This run uses the ASAP7 PDK with modified .lib files. The gates' delay, capacitance and power values were changed, so the results differ from those of the original ASAP7. The other PDK files (.lef, .gds, wire RC) are unchanged.

--- src/rtl/router_pkg.sv ---
// Shared router types: flit layout and flit type encoding used by the network interface.
package router_pkg;

    localparam int NUM_OF_FLITS = 8;
    localparam int PAYLOAD_W    = 16;

    typedef enum logic [1:0] {
        HEAD = 2'd0,
        BODY = 2'd1,
        TAIL = 2'd2
    } FLIT_TYPE_t;

    // valid is the MSB, so bit FLIT_SIZE-1 marks a live flit
    typedef struct packed {
        logic                 valid;
        FLIT_TYPE_t           ftype;
        logic [PAYLOAD_W-1:0] payload;
    } FLIT_t;

    localparam int FLIT_SIZE = $bits(FLIT_t);

endpackage

--- src/rtl/sfifo.sv ---
// Synchronous FIFO with combinational head read; simultaneous write and read are both honoured.
module sfifo #(
    parameter int WIDTH  = 8,
    parameter int ADDR_W = 3
) (
    input  logic             clk,
    input  logic             reset_n,
    input  logic             wr_en,
    input  logic [WIDTH-1:0] wr_data,
    input  logic             rd_en,
    output logic [WIDTH-1:0] rd_data,
    output logic             full,
    output logic             empty
);

    localparam int DEPTH = 1 << ADDR_W;

    logic [WIDTH-1:0] mem [DEPTH];
    logic [ADDR_W:0]  wr_ptr;
    logic [ADDR_W:0]  rd_ptr;
    logic             do_wr;
    logic             do_rd;

    // A full FIFO still accepts a write when the head leaves in the same cycle
    assign do_rd = rd_en && !empty;
    assign do_wr = wr_en && (!full || do_rd);

    assign empty   = (wr_ptr == rd_ptr);
    assign full    = (wr_ptr[ADDR_W] != rd_ptr[ADDR_W]) &&
                     (wr_ptr[ADDR_W-1:0] == rd_ptr[ADDR_W-1:0]);
    assign rd_data = mem[rd_ptr[ADDR_W-1:0]];

    always_ff @(posedge clk or negedge reset_n) begin
        if (!reset_n) begin
            wr_ptr <= '0;
            rd_ptr <= '0;
        end else begin
            if (do_wr) wr_ptr <= wr_ptr + 1'b1;
            if (do_rd) rd_ptr <= rd_ptr + 1'b1;
        end
    end

    always_ff @(posedge clk) begin
        if (do_wr) mem[wr_ptr[ADDR_W-1:0]] <= wr_data;
    end

endmodule

--- src/rtl/ni_inject.sv ---
// Network-interface injection port: grants the generator, frames and buffers one packet,
// and forwards flits to the router under credit-based flow control.
module ni_inject
    import router_pkg::*;
#(
    parameter int DEPTH       = 8,
    parameter int CREDITS     = 4,
    parameter int MAX_PKT_LEN = NUM_OF_FLITS,
    parameter int TIMEOUT     = 16
) (
    input  logic        clk,
    input  logic        reset_n,
    input  logic        i_transmit,
    output logic        o_send,
    input  FLIT_t       i_flit,
    output FLIT_t       o_flit,
    output logic        o_valid,
    input  logic        i_credit,
    output logic [15:0] o_pkt_count,
    output logic        o_err,
    output logic        o_busy
);

    localparam int AW  = $clog2(DEPTH);
    localparam int CW  = $clog2(CREDITS) + 1;
    localparam int FCW = $clog2(MAX_PKT_LEN + 1);
    localparam int TW  = $clog2(TIMEOUT + 1);

    typedef enum logic [1:0] {
        IDLE  = 2'd0,
        GRANT = 2'd1,
        RECV  = 2'd2
    } state_t;

    state_t               state;
    state_t               next_state;
    logic [FCW-1:0]       flit_cnt;
    logic [FCW-1:0]       flit_cnt_nxt;
    logic [TW-1:0]        tmo_cnt;
    logic [TW-1:0]        tmo_cnt_nxt;
    logic                 wr_req;
    logic                 pkt_done;
    logic                 frame_err;
    logic                 ovf_err;

    logic [FLIT_SIZE-1:0] fifo_rdata;
    logic                 fifo_full;
    logic                 fifo_empty;
    logic                 pop;
    logic [CW-1:0]        credit_cnt;

    FLIT_t                flit_p1;
    logic                 vld_p1;
    logic [15:0]          pkt_count;
    logic                 err;

    logic                 is_head;
    logic                 is_tail;

    assign is_head = (i_flit.ftype == HEAD);
    assign is_tail = (i_flit.ftype == TAIL);

    sfifo #(
        .WIDTH  (FLIT_SIZE),
        .ADDR_W (AW)
    ) u_buf (
        .clk     (clk),
        .reset_n (reset_n),
        .wr_en   (wr_req),
        .wr_data (i_flit),
        .rd_en   (pop),
        .rd_data (fifo_rdata),
        .full    (fifo_full),
        .empty   (fifo_empty)
    );

    always_ff @(posedge clk or negedge reset_n) begin
        if (!reset_n) begin
            state    <= IDLE;
            flit_cnt <= '0;
            tmo_cnt  <= '0;
        end else begin
            state    <= next_state;
            flit_cnt <= flit_cnt_nxt;
            tmo_cnt  <= tmo_cnt_nxt;
        end
    end

    // flit_cnt == 0 in RECV means no HEAD has been accepted yet for this grant
    always_comb begin
        next_state   = state;
        flit_cnt_nxt = flit_cnt;
        tmo_cnt_nxt  = tmo_cnt;
        wr_req       = 1'b0;
        pkt_done     = 1'b0;
        frame_err    = 1'b0;
        case (state)
            IDLE: begin
                if (i_transmit && fifo_empty) next_state = GRANT;
            end
            GRANT: begin
                next_state   = RECV;
                tmo_cnt_nxt  = '0;
                flit_cnt_nxt = '0;
            end
            RECV: begin
                if (i_flit.valid) begin
                    tmo_cnt_nxt = '0;
                    if (flit_cnt == '0) begin
                        if (is_head) begin
                            wr_req       = 1'b1;
                            flit_cnt_nxt = FCW'(1);
                        end else begin
                            frame_err = 1'b1;
                        end
                    end else if (is_head) begin
                        frame_err    = 1'b1;
                        wr_req       = 1'b1;
                        flit_cnt_nxt = FCW'(1);
                    end else if (flit_cnt == FCW'(MAX_PKT_LEN)) begin
                        frame_err  = 1'b1;
                        next_state = IDLE;
                    end else begin
                        wr_req       = 1'b1;
                        flit_cnt_nxt = flit_cnt + 1'b1;
                        if (is_tail) begin
                            pkt_done   = 1'b1;
                            next_state = IDLE;
                        end
                    end
                end else if (tmo_cnt == TW'(TIMEOUT - 1)) begin
                    frame_err  = 1'b1;
                    next_state = IDLE;
                end else begin
                    tmo_cnt_nxt = tmo_cnt + 1'b1;
                end
            end
            default: next_state = IDLE;
        endcase
    end

    always_comb begin
        o_send = (state == GRANT);
        o_busy = (state != IDLE) || !fifo_empty;
    end

    assign ovf_err = wr_req && fifo_full && !pop;
    assign pop     = !fifo_empty && (credit_cnt != '0);

    always_ff @(posedge clk or negedge reset_n) begin
        if (!reset_n) begin
            pkt_count <= '0;
            err       <= 1'b0;
        end else begin
            if (pkt_done)             pkt_count <= pkt_count + 1'b1;
            if (frame_err || ovf_err) err       <= 1'b1;
        end
    end

    // A pop and a returned credit in the same cycle cancel out
    always_ff @(posedge clk or negedge reset_n) begin
        if (!reset_n) begin
            credit_cnt <= CW'(CREDITS);
        end else if (pop && !i_credit) begin
            credit_cnt <= credit_cnt - 1'b1;
        end else if (!pop && i_credit && (credit_cnt != CW'(CREDITS))) begin
            credit_cnt <= credit_cnt + 1'b1;
        end
    end

    // Stage p1: registered output toward the router
    always_ff @(posedge clk or negedge reset_n) begin
        if (!reset_n) begin
            flit_p1 <= '0;
            vld_p1  <= 1'b0;
        end else begin
            flit_p1 <= pop ? FLIT_t'(fifo_rdata) : '0;
            vld_p1  <= pop;
        end
    end

    assign o_flit      = flit_p1;
    assign o_valid     = vld_p1;
    assign o_pkt_count = pkt_count;
    assign o_err       = err;

endmodule

--- config.mk ---
export PLATFORM = asap7
export DESIGN_NAME = ni_inject
export DESIGN_NICKNAME = d
export VERILOG_FILES = /design/src/rtl/router_pkg.sv /design/src/rtl/sfifo.sv /design/src/rtl/ni_inject.sv
export SDC_FILE = /design/constraint.sdc
export NUM_CORES = 1
export LEC_CHECK = 0
export ABC_AREA = 1
export BUFFER_PORTS_ARGS = -buffer_cell BUFx3_ASAP7_75t_R
export CAP_MARGIN = 30
export CORE_MARGIN = 1
export CORE_UTILIZATION = 45
export CORNER = TC
export CTS_CLUSTER_DIAMETER = 20
export CTS_CLUSTER_SIZE = 20
export DETAILED_ROUTE_END_ITERATION = 12
export GPL_ROUTABILITY_DRIVEN = 0
export GPL_TIMING_DRIVEN = 0
export HOLD_SLACK_MARGIN = 10.0
export PLACE_DENSITY = 0.7
export SYNTH_ARGS = -nofsm -noshare
export SYNTH_HDL_FRONTEND = slang
export SYNTH_SLANG_ARGS = --single-unit
export TC_NLDM_LIB_FILES = /design/modified/asap7sc7p5t_AO_RVT_TT_nldm_211120.lib /design/modified/asap7sc7p5t_INVBUF_RVT_TT_nldm_220122.lib /design/modified/asap7sc7p5t_OA_RVT_TT_nldm_211120.lib /design/modified/asap7sc7p5t_SIMPLE_RVT_TT_nldm_211120.lib /design/modified/asap7sc7p5t_SEQ_RVT_TT_nldm_220123.lib
export TNS_END_PERCENT = 1
--- constraint.sdc ---
# times in ps, capacitances in fF
create_clock -name clk -period 350 [get_ports clk]
set_clock_uncertainty 5 [all_clocks]
set_input_delay 70 -clock clk [delete_from_list [all_inputs] [get_ports clk]]
set_output_delay 70 -clock clk [all_outputs]
set_load 2 [all_outputs]
--- asap7_excerpts/config.mk ---
# Some lines of asap7/config.mk
# A value set with ?= is a default, which the design's own settings replace.
export DONT_USE_CELLS          = *x1p*_ASAP7* *xp*_ASAP7*
export DONT_USE_CELLS          += SDF* ICG*
export IO_PLACER_H             ?= M4
export IO_PLACER_V             ?= M5
export PLACE_DENSITY ?= 0.60
export MIN_ROUTING_LAYER       ?= M2
export MIN_CLK_ROUTING_LAYER   ?= M4
export MAX_ROUTING_LAYER       ?= M7
--- asap7_excerpts/tech.lef ---
# Some lines of asap7/lef/asap7_tech_1x_201209.lef
LAYER M1
  TYPE ROUTING ;
  DIRECTION VERTICAL ;
  PITCH 0.036 ;
  WIDTH 0.018 ;
END M1
LAYER M2
  TYPE ROUTING ;
  DIRECTION HORIZONTAL ;
  WIDTH 0.018 ;
  PITCH 0.045 0.036 ;
END M2
LAYER M3
  TYPE ROUTING ;
  DIRECTION VERTICAL ;
  PITCH 0.036 ;
  WIDTH 0.018 ;
END M3
LAYER M4
  TYPE ROUTING ;
  DIRECTION HORIZONTAL ;
  PITCH 0.048 ;
  WIDTH 0.024 ;
END M4
LAYER M5
  TYPE ROUTING ;
  DIRECTION VERTICAL ;
  PITCH 0.048 ;
  WIDTH 0.024 ;
END M5
LAYER M6
  TYPE ROUTING ;
  DIRECTION HORIZONTAL ;
  PITCH 0.064 ;
  WIDTH 0.032 ;
END M6
LAYER M7
  TYPE ROUTING ;
  DIRECTION VERTICAL ;
  PITCH 0.064 ;
  WIDTH 0.032 ;
  TYPE ROUTING ;
  DIRECTION VERTICAL ;
END M7
# Some lines of asap7/lef/asap7sc7p5t_28_R_1x_220121a.lef
SITE asap7sc7p5t
  CLASS CORE ;
  SIZE 0.054 BY 0.270 ;
END asap7sc7p5t
--- asap7_excerpts/setRC.tcl ---
# Some lines of asap7/setRC.tcl
# kohm/um and fF/um, for estimates until the routed wires are extracted.
set_layer_rc -layer M2 -resistance 4.62311E-02 -capacitance 1.84542E-01
set_layer_rc -layer M3 -resistance 3.63251E-02 -capacitance 1.53955E-01
set_layer_rc -layer M4 -resistance 2.03083E-02 -capacitance 1.89434E-01
set_layer_rc -layer M5 -resistance 1.93005E-02 -capacitance 1.71593E-01
set_layer_rc -layer M6 -resistance 1.18619E-02 -capacitance 1.76146E-01
set_layer_rc -layer M7 -resistance 1.25311E-02 -capacitance 1.47030E-01
set_wire_rc -signal -resistance 3.23151E-02 -capacitance 1.73323E-01
set_wire_rc -clock -resistance 5.13971E-02 -capacitance 1.44549E-01
--- asap7_excerpts/modified/cells.lib ---
/* Modified .lib (not the original ASAP7 values) */
/* An excerpt, not the whole library; the values are the modified ones that the flow read. It holds,
   for a selection of cell families, the type with the most instances after synthesis (run 1). It
   also covers part of the worst setup path after synthesis (run 1). Delay tables are given for some
   arcs of that path, cut to the rows and columns near its slews and loads. Where several tables fit
   an arc's edges, the slowest sets its delay; tables that set no delay on this path are left out.
   The other tables are samples, cut to their first index points. Units and nominal conditions, the
   same in each file, are given once. Other cells, attributes and tables are omitted. */
/* /design/modified/asap7sc7p5t_AO_RVT_TT_nldm_211120.lib (modified) */
library (asap7sc7p5t_AO_RVT_TT_nldm_211120) {
  delay_model : table_lookup;
  capacitive_load_unit (1,ff);
  leakage_power_unit : "1pW";
  time_unit : "1ps";
  voltage_unit : "1V";
  nom_voltage : 0.7;
  lu_table_template (delay_template_7x7_x1) {
    variable_1 : input_net_transition;
    variable_2 : total_output_net_capacitance;
  }
  power_lut_template (power_template_7x7_x1) {
    variable_1 : input_transition_time;
    variable_2 : total_output_net_capacitance;
  }
  cell (AOI21x1_ASAP7_75t_R) {
    area : 0.11664;
    leakage_power () {
      value : 204.404;
    }
    pin (Y) {
      direction : output;
      function : "(!A1 * !B) + (!A2 * !B)";
      max_capacitance : 23.04;
      timing () {
        related_pin : "A1";
        timing_sense : negative_unate;
        timing_type : combinational;
        cell_rise (delay_template_7x7_x1) {
          index_1 ("5, 10");
          index_2 ("0.36, 0.72, 1.44");
          values ( \
            "4.112, 4.88099, 6.3586", \
            "4.73965, 5.50135, 6.9878" \
          );
        }
      }
      internal_power () {
        related_pin : "B";
        when : "(!A1 * !A2)";
        rise_power (power_template_7x7_x1) {
          index_1 ("5, 10");
          index_2 ("0.36, 0.72");
          values ( \
            "0.289169, 0.293669", \
            "0.28262, 0.288216" \
          );
        }
      }
    }
    pin (A1) {
      direction : input;
      capacitance : 1.35727;
    }
    pin (A2) {
      direction : input;
      capacitance : 1.17521;
    }
    pin (B) {
      direction : input;
      capacitance : 1.38393;
    }
  }
}
/* /design/modified/asap7sc7p5t_INVBUF_RVT_TT_nldm_220122.lib (modified) */
library (asap7sc7p5t_INVBUF_RVT_TT_nldm_211120) {
  lu_table_template (delay_template_7x7_x1) {
    variable_1 : input_net_transition;
    variable_2 : total_output_net_capacitance;
  }
  power_lut_template (power_template_7x7_x1) {
    variable_1 : input_transition_time;
    variable_2 : total_output_net_capacitance;
  }
  cell (BUFx2_ASAP7_75t_R) {
    area : 0.0729;
    leakage_power () {
      value : 110.505;
    }
    pin (Y) {
      direction : output;
      function : "A";
      max_capacitance : 92.16;
      timing () {
        related_pin : "A";
        timing_sense : positive_unate;
        timing_type : combinational;
        cell_fall (delay_template_7x7_x1) {
          index_1 ("5, 10");
          index_2 ("2.88, 5.76, 11.52");
          values ( \
            "15.9231, 19.8176, 26.9794", \
            "17.1863, 21.0812, 28.2434" \
          );
        }
      }
    }
    pin (A) {
      direction : input;
      capacitance : 0.614421;
    }
  }
  cell (INVx1_ASAP7_75t_R) {
    area : 0.04374;
    leakage_power () {
      value : 56.7863;
    }
    pin (Y) {
      direction : output;
      function : "!A";
      max_capacitance : 46.08;
      timing () {
        related_pin : "A";
        timing_sense : negative_unate;
        timing_type : combinational;
        cell_fall (delay_template_7x7_x1) {
          index_1 ("10, 20, 40");
          index_2 ("1.44, 2.88");
          values ( \
            "6.40055, 9.34718", \
            "8.42581, 11.5931", \
            "11.2282, 15.4874" \
          );
        }
      }
      internal_power () {
        related_pin : "A";
        rise_power (power_template_7x7_x1) {
          index_1 ("5, 10, 20");
          index_2 ("0.72, 1.44");
          values ( \
            "0.16048, 0.164679", \
            "0.153433, 0.157394", \
            "0.150962, 0.153466" \
          );
        }
      }
    }
    pin (A) {
      direction : input;
      capacitance : 0.768711;
    }
  }
}
/* /design/modified/asap7sc7p5t_OA_RVT_TT_nldm_211120.lib (modified) */
library (asap7sc7p5t_OA_RVT_TT_nldm_211120) {
  lu_table_template (delay_template_7x7_x1) {
    variable_1 : input_net_transition;
    variable_2 : total_output_net_capacitance;
  }
  cell (OAI21x1_ASAP7_75t_R) {
    area : 0.11664;
    leakage_power () {
      value : 128.878;
    }
    pin (Y) {
      direction : output;
      function : "(!A1 * !A2) + (!B)";
      max_capacitance : 46.08;
      timing () {
        related_pin : "A1";
        timing_sense : negative_unate;
        timing_type : combinational;
        cell_rise (delay_template_7x7_x1) {
          index_1 ("5, 10");
          index_2 ("0.72, 1.44, 2.88");
          values ( \
            "9.81502, 12.5223, 17.8953", \
            "11.2562, 13.9907, 19.3976" \
          );
        }
      }
    }
    pin (A1) {
      direction : input;
      capacitance : 1.32376;
    }
    pin (A2) {
      direction : input;
      capacitance : 1.13347;
    }
    pin (B) {
      direction : input;
      capacitance : 1.48832;
    }
  }
}
/* /design/modified/asap7sc7p5t_SIMPLE_RVT_TT_nldm_211120.lib (modified) */
library (asap7sc7p5t_SIMPLE_RVT_TT_nldm_211120) {
  lu_table_template (delay_template_7x7_x1) {
    variable_1 : input_net_transition;
    variable_2 : total_output_net_capacitance;
  }
  cell (AND2x2_ASAP7_75t_R) {
    area : 0.08748;
    pin (Y) {
      direction : output;
      function : "(A * B)";
      max_capacitance : 92.16;
      timing () {
        related_pin : "B";
        timing_sense : positive_unate;
        timing_type : combinational;
        cell_fall (delay_template_7x7_x1) {
          index_1 ("10, 20, 40");
          index_2 ("2.88, 5.76");
          values ( \
            "22.619, 27.6493", \
            "26.0907, 31.1348", \
            "32.3297, 37.3583" \
          );
        }
      }
    }
    pin (A) {
      direction : input;
      capacitance : 0.521992;
    }
    pin (B) {
      direction : input;
      capacitance : 0.568428;
    }
  }
  cell (AND3x1_ASAP7_75t_R) {
    area : 0.08748;
    leakage_power () {
      value : 81.6156;
    }
    pin (Y) {
      direction : output;
      function : "(A * B * C)";
      max_capacitance : 46.08;
    }
    pin (A) {
      direction : input;
      capacitance : 0.636935;
    }
    pin (B) {
      direction : input;
      capacitance : 0.597256;
    }
    pin (C) {
      direction : input;
      capacitance : 0.596473;
    }
  }
  cell (NAND2x1_ASAP7_75t_R) {
    area : 0.08748;
    leakage_power () {
      value : 96.7096;
    }
    pin (Y) {
      direction : output;
      function : "(!A) + (!B)";
      max_capacitance : 46.08;
    }
    pin (A) {
      direction : input;
      capacitance : 1.03969;
    }
    pin (B) {
      direction : input;
      capacitance : 1.03985;
    }
  }
  cell (NAND2x2_ASAP7_75t_R) {
    area : 0.1458;
    pin (Y) {
      direction : output;
      function : "(!A) + (!B)";
      max_capacitance : 92.16;
      timing () {
        related_pin : "A";
        timing_sense : negative_unate;
        timing_type : combinational;
        cell_rise (delay_template_7x7_x1) {
          index_1 ("5, 10, 20");
          index_2 ("5.76, 11.52");
          values ( \
            "12.1981, 19.5635", \
            "13.3696, 20.7192", \
            "15.703, 23.0704" \
          );
        }
      }
    }
    pin (A) {
      direction : input;
      capacitance : 2.01815;
    }
    pin (B) {
      direction : input;
      capacitance : 2.1415;
    }
  }
  cell (NOR2x1_ASAP7_75t_R) {
    area : 0.08748;
    leakage_power () {
      value : 96.8341;
    }
    pin (Y) {
      direction : output;
      function : "(!A * !B)";
      max_capacitance : 46.08;
    }
    pin (A) {
      direction : input;
      capacitance : 0.961306;
    }
    pin (B) {
      direction : input;
      capacitance : 0.976493;
    }
  }
  cell (NOR2x2_ASAP7_75t_R) {
    area : 0.1458;
    pin (Y) {
      direction : output;
      function : "(!A * !B)";
      max_capacitance : 92.16;
      timing () {
        related_pin : "B";
        timing_sense : negative_unate;
        timing_type : combinational;
        cell_fall (delay_template_7x7_x1) {
          index_1 ("20, 40");
          index_2 ("5.76, 11.52");
          values ( \
            "17.0141, 25.0224", \
            "22.3914, 31.1164" \
          );
        }
      }
    }
    pin (A) {
      direction : input;
      capacitance : 1.85356;
    }
    pin (B) {
      direction : input;
      capacitance : 1.9688;
    }
  }
  cell (OR3x1_ASAP7_75t_R) {
    area : 0.08748;
    leakage_power () {
      value : 84.9564;
    }
    pin (Y) {
      direction : output;
      function : "(A) + (B) + (C)";
      max_capacitance : 46.08;
      timing () {
        related_pin : "A";
        timing_sense : positive_unate;
        timing_type : combinational;
        cell_rise (delay_template_7x7_x1) {
          index_1 ("5, 10");
          index_2 ("0.72, 1.44");
          values ( \
            "10.9099, 13.4193", \
            "12.2839, 14.7886" \
          );
        }
      }
    }
    pin (A) {
      direction : input;
      capacitance : 0.544188;
    }
    pin (B) {
      direction : input;
      capacitance : 0.508817;
    }
    pin (C) {
      direction : input;
      capacitance : 0.50908;
    }
  }
  cell (TIEHIx1_ASAP7_75t_R) {
    area : 0.04374;
    leakage_power () {
      value : 0.771613;
    }
    pin (H) {
      direction : output;
      function : "1";
    }
  }
  cell (XOR2x2_ASAP7_75t_R) {
    area : 0.16038;
    leakage_power () {
      value : 291.94;
    }
    pin (Y) {
      direction : output;
      function : "(A * !B) + (!A * B)";
      max_capacitance : 92.16;
      timing () {
        related_pin : "A";
        timing_sense : negative_unate;
        timing_type : combinational;
        when : "B";
        cell_rise (delay_template_7x7_x1) {
          index_1 ("10, 20, 40");
          index_2 ("1.44, 2.88");
          values ( \
            "27.3765, 30.4584", \
            "30.0138, 33.0629", \
            "34.2108, 37.2903" \
          );
        }
      }
    }
    pin (A) {
      direction : input;
      capacitance : 0.95767;
    }
    pin (B) {
      direction : input;
      capacitance : 1.01091;
    }
  }
}
/* /design/modified/asap7sc7p5t_SEQ_RVT_TT_nldm_220123.lib (modified) */
library (asap7sc7p5t_SEQ_RVT_TT_nldm_220123) {
  lu_table_template (delay_template_7x7) {
    variable_1 : input_net_transition;
    variable_2 : total_output_net_capacitance;
  }
  power_lut_template (passive_power_template_7x1) {
    variable_1 : input_transition_time;
  }
  cell (DFFHQNx1_ASAP7_75t_R) {
    area : 0.2916;
    leakage_power () {
      value : 376.769;
    }
    pin (QN) {
      direction : output;
      function : "IQN";
      max_capacitance : 46.08;
      timing () {
        related_pin : "CLK";
        timing_sense : non_unate;
        timing_type : rising_edge;
        cell_rise (delay_template_7x7) {
          index_1 ("5, 10, 20");
          index_2 ("0.72, 1.44");
          values ( \
            "39.8528, 43.9947", \
            "41.3196, 45.4662", \
            "44.0892, 48.237" \
          );
        }
      }
    }
    pin (CLK) {
      direction : input;
      capacitance : 0.422515;
      internal_power () {
        when : "(!D * !QN)";
        fall_power (passive_power_template_7x1) {
          index_1 ("5, 10, 20");
          values ( \
            "0.717296, 0.713006, 0.705632" \
          );
        }
      }
    }
    pin (D) {
      direction : input;
      capacitance : 0.497352;
    }
    ff (IQN,IQNN) {
      clocked_on : "CLK";
      next_state : "!D";
    }
  }
}
(results with the modified .lib)
# After elaboration in Yosys (flattened, before gate mapping)
# Memory sizes are Yosys's and may differ from the RTL's.
# Index checks and enable logic that the tools add are counted.
# op_classes
addsub,7
n_eq_ne,18
muxes,41
n_reduce_logical,27
# ops
op,count
$mux W1,21
$ne A3 B3 Y1 const B,7
$mux W4,5
$mux W19,1
$add A16 B1 Y16 const B,1
$mux W2,7
$add A4 B1 Y4 const B,3
$logic_and A1 B1 Y1,10
$mux W5,2
$pmux W5 S2,1
$pmux W4 S2,1
$mux W3,2
$pmux W2 S3,1
$reduce_bool A2 Y1,3
$add A5 B1 Y5 const B,1
$eq A5 B4 Y1 const B,1
$reduce_and A5 Y1,1
$eq A2 B2 Y1 const B,2
$eq A4 B4 Y1,1
$eq A4 B4 Y1 const B,1
$logic_not A1 Y1,4
$logic_not A2 Y1,2
$logic_not A4 Y1,1
$ne A2 B2 Y1 const B,2
10 further kinds,12
# word_totals
reg_bits,59
ram_bits,152
in_bits,23
output_inout_bits,39
word_cells,106
n_memories,1
# mem_list
memory,words,width,rd,rd_clocked_by_memory_dff,write_ports,line,rtl
u_buf.mem,8,19,1,0,1,sfifo.sv:18,logic [WIDTH-1:0] mem [DEPTH];

# Longest topological paths before layout
# Gate-level depths: netlist (run 1).
# depth
depth_word,9
ltp_mapped,13

# Hierarchy
# From an unflattened synthesis (run 1), not the netlist that was laid out.
# hier_totals
hier_cells,1233
area_unflattened_um2,165.337
# by_module_without_submodules
module,instances,cells_each,area_each_um2
sfifo,1,926,124.047
ni_inject,1,307,41.291

# Worst setup path before layout (run 1)
# Ideal clock, no wire load.
# synth_path
path_type,input port to flip-flop
start,in i_flit[18] (netlist bit)
end,reg pkt_count[7] (netlist: o_pkt_count[7])
setup_time_ps,15.8
t_arrival_ps,202.8
required_time_ps,329.2
slack_ps,126.5
cell_stages,7
path_buffers,1
path_cell_list,BUFx2 -> NAND3x1 -> INVx1 -> NAND2x2 -> NOR2x2 -> AND2x2 -> XOR2x2
# synth_between
elab_chain_cells,2
# synth_lines
element,line,rtl
"start, declared",ni_inject.sv:15,"input FLIT_t i_flit,"
$mux W1,ni_inject.sv:107,if (i_flit.valid) begin
$mux W1,ni_inject.sv:97,case (state)
"end signal, assigned",ni_inject.sv:155,if (pkt_done) pkt_count <= pkt_count + 1'b1;
"end, declared",ni_inject.sv:54,logic [15:0] pkt_count;
# No other way between the ends.
# A chain may end at the register's enable or synchronous reset.

# Worst setup path in the final report (run 1)
# layout_path
start,reg u_buf.wr_ptr[1]
end,out o_busy
# layout_between
elab_chain_cells,3
# layout_lines
element,line,rtl
"start, declared",sfifo.sv:19,logic [ADDR_W:0] wr_ptr;
"start signal, assigned",sfifo.sv:38,if (do_wr) wr_ptr <= wr_ptr + 1'b1;
$eq A4 B4 Y1,sfifo.sv:28,assign empty = (wr_ptr == rd_ptr);
$logic_not A1 Y1,ni_inject.sv:144,o_busy = (state != IDLE) || !fifo_empty;
$logic_or A1 B1 Y1,ni_inject.sv:144,
"end, declared",ni_inject.sv:21,output logic o_busy
# No other way between the ends.

# Use of the excerpt's cells after synthesis (run 1)
# synth_cells_by_type
cell_type,count,total_area_um2
AOI21x1,314,36.625
INVx1,251,10.979
DFFHQNx1,152,44.323
NAND2x1,74,6.474
AND3x1,47,4.112
OR3x1,45,3.937
BUFx2,42,3.062
NOR2x1,23,2.012
XOR2x2,14,2.245
NAND2x2,4,0.583
AND2x2,3,0.262
OAI21x1,2,0.233
NOR2x2,1,0.146
TIEHIx1,1,0.044
types not in the excerpt (19),272,48.449
all cells,1245,163.486

# Slew, load and delay along the worst setup path after synthesis (run 1)
# Ideal clock, no wire load.
# synth_path_start
path_type,input port to flip-flop
input_arrival_ps,70.0
# synth_path_arcs
cell_type,arc,edge_in_out,input_transition_ps,load_cap_fF,cell_delay_ps
BUFx2,A->Y,fall->fall,0.0,5.74,18.5
NAND3x1,B->Y,fall->rise,17.4,1.46,12.6
INVx1,A->Y,rise->fall,20.7,1.94,9.6
NAND2x2,A->Y,fall->rise,11.1,6.95,15.1
NOR2x2,B->Y,rise->fall,23.9,6.35,18.9
AND2x2,B->Y,fall->fall,25.6,4.30,30.3
XOR2x2,A->Y,fall->rise,18.4,0.50,27.6
# synth_capture
t_arrival_ps,202.8
required_time_ps,329.2
slack_ps,126.5

(results with the modified .lib)
==> results of run 1 <==
==> per-stage QoR <==
step / util / cell area (um2) / setup slack, ps / hold slack (ps)
floorplan: - / 166 / 126 / 38.7
global placement: 0.488 / 175 / 103 / 39.2
detailed placement: 0.488 / 175 / 103 / 39.6
CTS: 0.497 / 178 / 47.9 / 16.0
global route: 0.497 / 178 / 37.8 / 14.2
finish: 0.497 / 178 / 46.8 / 13.1
==> final timing paths <==
| check | depth (start not counted) | slack, ps | to | startpoint |
|---|---|---|---|---|
| worst max-delay path | 7 | 47 | o_busy | u_buf.wr_ptr[1] |
| worst min-delay path | 1 | 13 | o_flit[11] | reset_n |
| worst max register to register | 10 | 100 | u_buf.mem[3][11] | u_buf.wr_ptr[1] |
| worst min register to register | 3 | 39 | u_buf.mem[7][15] | u_buf.mem[7][15] |
| max in group asynchronous | 1 | 262 | credit_cnt[2] | reset_n |
| min in group clk | 4 | 18 | o_err | i_flit[18] |
==> metal layers <==
metal  vias to the layer above  share of wire  GRT usage
M5                           0          0.015     0.0116
M3                         448           0.48      0.179
M6                           0              0          0
M1                        4225              -          -
M2                        5921           0.42      0.229
M7                           -              0          0
M4                          48          0.083     0.0131
==> sequential cells by signal, summed over array words and instances, names as in the netlist <==
register      cells
o_err             1
u_buf.rd_ptr      4
o_flit           19
state             2
u_buf.mem       152
u_buf.wr_ptr      4
flit_cnt          4
credit_cnt        3
o_pkt_count      16
tmo_cnt           5
o_valid           1
==> cell usage in the layout, fill, tap and decap left out, types with 23 or more instances in the layout <==
master	netlist	final
DFFASRHQNx1	59	59
AOI21x1	314	314
INVx1	251	251
TIEHIx1	1	59
AO21x1	113	113
NOR2x1	23	23
AND3x1	47	47
BUFx2	42	50
OR3x1	45	45
BUFx3	10	70
NAND2x1	74	74
DFFHQNx1	152	152
==> report_power, final <==
group / internal [mW] / total, mW / switching, mW
logic: 0.822 / 1.95 / 1.12
registers: 1.53 / 1.71 / 0.180
clock network: 0.198 / 0.412 / 0.214
==> cell usage after synthesis <==
cell         count  area [um2]
BUFx12f         14        3.67
OA21x2           2       0.204
BUFx4f           2       0.233
DFFHQNx1       152        44.3
BUFx4            3       0.306
NAND2x1         74        6.47
NAND3x1         12        1.92
AND2x2           3       0.262
NAND2x2          4       0.583
AOI21x1        314        36.6
AND3x1          47        4.11
NOR3x1           2       0.321
AOI22x1          1       0.146
INVx2            8       0.467
BUFx6f          11        1.60
OR4x1            1       0.102
NOR2x1          23        2.01
AND4x1           1       0.102
BUFx2           42        3.06
DFFASRHQNx1     59        22.4
NOR2x2           1       0.146
TIEHIx1          1      0.0437
AOI221x1        20        4.08
OR3x1           45        3.94
AO21x1         113        9.89
AOI211x1         9        1.57
XOR2x1           2       0.350
XNOR2x2          1       0.160
BUFx3           10       0.875
XOR2x2          14        2.25
INVx1          251        11.0
INVx3            1      0.0729
OAI21x1          2       0.233
==> worst register-to-register path, stage delays in order, from the launching register on <==
cell	delay, ps
DFFASRHQNx1	76
INVx2	22
NAND2x2	9
AOI22x1	12
AOI21x1	15
INVx2	11
BUFx6f	17
AOI211x1	10
BUFx3	24
BUFx6f	22
AOI21x1	13
==> logic make-up after synthesis <==
group / Yosys count / synth area share
buf+inv: 342 / 0.130
flops: 211 / 0.408
simple gates: 213 / 0.122
xor+xnor: 17 / 0.0169
other cells: 1 / 0.000268
compound gates: 461 / 0.323
==> cell type report <==
type,instances,area [um2]
fillers,1824,181
multi-input cells,691,75.5
flip-flops and latches,211,66.7
inverters,260,11.5
plain buffers,82,9.75
repair buffers,61,5.32
well taps,140,4.08
clock buffers,22,2.92
tie cells,59,2.58
clock inverters,1,0.102
==> results.json, run 1 <==
{
  "ant_nets": 0,
  "dieHeight_um": 21.1,
  "grt_pass1_vias": 9680,
  "critPathTopFamily": "flip-flops",
  "m2Wirelength_um": 1340,
  "drive_gt1_frac": 0.144,
  "synth_cell_type_count": 33,
  "vias_per_cell": 6.97,
  "vias": 10600,
  "slowest_stage": "DFFASRHQNx1",
  "crit_required_ps": 275,
  "dr.pass1.iters": 3,
  "arrival_ps": 228,
  "cp_cell_sequence": "INVx2, NAND2x2, AOI22x1, NAND2x1, INVx1, NAND2x1, BUFx3",
  "path_buf_inv": 3,
  "syn_inst": 1245,
  "path_common_cell": "NAND2x1",
  "grt_pass1_wl_um": 5050,
  "grt.overflow.total": 0,
  "root_buffer": "BUFx4",
  "p_total_mw": 4.07,
  "wl_per_cell_um": 2.10,
  "wl_m3_um": 1550,
  "postCtsSetupBuffers": 0,
  "worstSetupPathType": "register to primary output",
  "post_cts_resized": 0,
  "path_clk_slew_ps": 17,
  "seq_area_frac_synth": 0.408,
  "clock-sinks": 211,
  "drcViolationCount": 0,
  "nets": 1403,
  "powerDensity_nw_per_um2": 22800,
  "max_freq_ghz": 3.30,
  "cp_max_fo": 7,
  "yosys_warnings": 1,
  "cp-end-kind": "primary output",
  "relSlewSlack": 0.566,
  "cts_tree": "built",
  "grt_max_degree": 60,
  "worst_ir_drop_vdd_uv": 6580,
  "area_growth_pct": 9.15,
  "outcome": "finished clean",
  "syn_area_per_cell_um2": 0.131,
  "htree_levels": 1,
  "setup_tns_ps": 0,
  "port-buffer-count": 60,
  "worst_pin_slew_ps": 139,
  "period_minus_slack_ps": 303,
  "initial_core_util": 0.455,
  "dieArea_um2": 444,
  "drtIter0Drc": 174,
  "hpwl_um": 2430,
  "dp_cells": 1503,
  "startpoint_type": "register",
  "cts_hold_buf": 1,
  "cts_buffers": 14,
  "grt_util_all_layers": 0.0890,
  "rsz0062_at_grt": "false",
  "die_x_um": 21.1,
  "setup_violations": 0,
  "final-instance-count-excl-fill": 1527,
  "max-cap-violations": 0,
  "core_um2": 359,
  "dr_wl_m4_um": 265,
  "hold_path.class": "input port to async pin",
  "critPathMaxStageDelay_ps": 76,
  "worstSkewPairLatency_ps": 67,
  "timing_hold_violations_final": 0,
  "leakage_nw": 190,
  "num_rows": 70,
  "antenna_cells": 0,
  "wirelength_um": 3200,
  "ys_ff_latch": 211,
  "ios": 62,
  "synth_area_um2": 163,
  "clk_path_buf_depth": 3,
  "period_share": 0.866,
  "slew_violations": 0
}
Note: power is estimated with default switching activity, not from simulation.
==> run 2: changes to the inputs <==
Settings changed: GPL_TIMING_DRIVEN 0 to 1.
(results with the modified .lib)
==> results.json, run 2 (same netlist as run 1, synthesis figures left out) <==
{
  "max_freq_ghz": 3.28,
  "cp_max_fo": 64,
  "cp_cell_sequence": "BUFx6f, INVx1, NAND2x1, AOI21x1, AOI21x1, INVx2, AOI21x1, BUFx24, AOI21x1, AOI21x1",
  "period_minus_slack_ps": 305,
  "pwr-share-clk": 0.102,
  "cts_buffers": 14,
  "nets": 1355,
  "rsz0062_at_grt": "false",
  "hold_path.class": "input port to async pin",
  "p_int_mw": 2.50,
  "clk_path_buf_depth": 3,
  "drtIter0Drc": 181,
  "leakage_nw": 180,
  "wl_per_cell_um": 2.16,
  "worstSetupPathType": "register to register",
  "grt_max_degree": 66,
  "cp-end-kind": "register",
  "crit_required_ps": 399,
  "seqPwrFrac": 0.426,
  "layout_common_cells": "314 x AOI21x1, 251 x INVx1, 152 x DFFHQNx1, 113 x AO21x1, 83 x BUFx3",
  "wirelength_um": 3200,
  "period_share": 0.872,
  "startpoint_type": "register",
  "slew_violations": 0,
  "drcViolationCount": 0,
  "clock-sinks": 211,
  "grt.overflow.total": 0,
  "vias_per_cell": 7.15,
  "dieHeight_um": 21.1,
  "dr.pass1.iters": 4,
  "outcome": "finished clean",
  "vias": 10600,
  "fillers": 1871,
  "root_buffer": "BUFx4",
  "port-buffer-count": 61,
  "hpwl_um": 2050,
  "initial_core_util": 0.455,
  "htree_levels": 1,
  "p_switching_mw": 1.50,
  "slowest_stage": "DFFASRHQNx1",
  "critPathMaxStageDelay_ps": 52,
  "grt_util_all_layers": 0.0882,
  "grt_pass1_wl_um": 5000,
  "worstSkewPairLatency_ps": 67,
  "setup_tns_ps": 0,
  "power_frac_comb": 0.472,
  "setup_violations": 0,
  "antenna_cells": 0,
  "path_clk_slew_ps": 16,
  "largest_reg_flops": 152,
  "hold_slack_ps": 15.3,
  "post_cts_resized": 0,
  "area_growth_pct": 5.75,
  "path_common_cell": "AOI21x1",
  "grt_pass1_vias": 9458,
  "arrival_ps": 354,
  "relSlewSlack": 0.590,
  "dieArea_um2": 444,
  "num_rows": 70,
  "drive_gt1_frac": 0.114,
  "final_common_cell": "AOI21x1",
  "core_um2": 359,
  "timing_hold_violations_final": 0,
  "ant_nets": 0,
  "die_x_um": 21.1,
  "worst_ir_drop_vdd_uv": 8340,
  "worst_pin_slew_ps": 131,
  "max-cap-violations": 0,
  "swShare": 0.376,
  "cts_tree": "built",
  "powerDensity_nw_per_um2": 23200,
  "ios": 62
}
## run 2: stage by stage
step           power, mW  cells   util  cell area, um2  setup slack, ps
2_1_floorplan       3.41   1303      -             166              126
3_3_place_gp        3.59   1454  0.471             169             70.3
3_5_place_dp        3.63   1455  0.473             170             69.1
4_1_cts             4.02   1479  0.481             173             45.8
5_1_grt             4.14   1479  0.481             173             37.2
6_report            4.00   1479  0.481             173             44.7
## run 2: layout make-up
class | instances | area (um2) | share of cell area
tie cells | 59 | 2.58 | 0.0149
clock inverters | 1 | 0.102 | 0.000590
clock buffers | 22 | 2.92 | 0.0169
flip-flops and latches | 211 | 66.7 | 0.386
well taps | 140 | 4.08 | 0.0236
repair buffers | 95 | 9.52 | 0.0551
inverters | 260 | 11.5 | 0.0666
multi-input cells | 691 | 75.5 | 0.437
## run 2: power by group through the flow
stage / Clock (mW) / Sequential, mW / Combinational (mW)
after global routing: 0.433 / 1.72 / 1.98
after CTS: 0.415 / 1.71 / 1.90
after detailed placement: 0 / 1.74 / 1.89
after global placement: 0 / 1.73 / 1.86
after floorplan: 0 / 1.72 / 1.68
final: 0.410 / 1.70 / 1.89
## run 2: timing repair
action	in CTS	in global routing
setup buffers	0	0
hold buffers	1	0
hold endpoints to repair	1	0
## run 2: per-layer routing
layer / global-route usage / routed length, um / share of wire
M7: 0 / 0 / 0
M2: 0.217 / 1250 / 0.39
M3: 0.184 / 1580 / 0.49
M6: 0 / 0 / 0
M4: 0.0154 / 313 / 0.098
M5: 0.0117 / 53 / 0.017
## run 2: worst max-delay path: cells and delay by family (launching register included)
kind | cells | cell delay [ps]
simple gates | 1 | 14
compound gates | 5 | 74
flops | 1 | 52
buf+inv | 4 | 90
## run 2: final timing paths
kind                       slack [ps]                to       startpoint  depth (start not counted)
setup / recovery                   45  u_buf.mem[0][10]  u_buf.rd_ptr[2]                         10
max in group asynchronous         267     credit_cnt[2]          reset_n                          1
hold / removal                     15        o_flit[16]          reset_n                          1
setup reg to reg                   45  u_buf.mem[0][10]  u_buf.rd_ptr[2]                         10
min in group clk                   19             o_err       i_flit[18]                          4
hold reg to reg                    39   u_buf.mem[3][9]  u_buf.mem[3][9]                          3
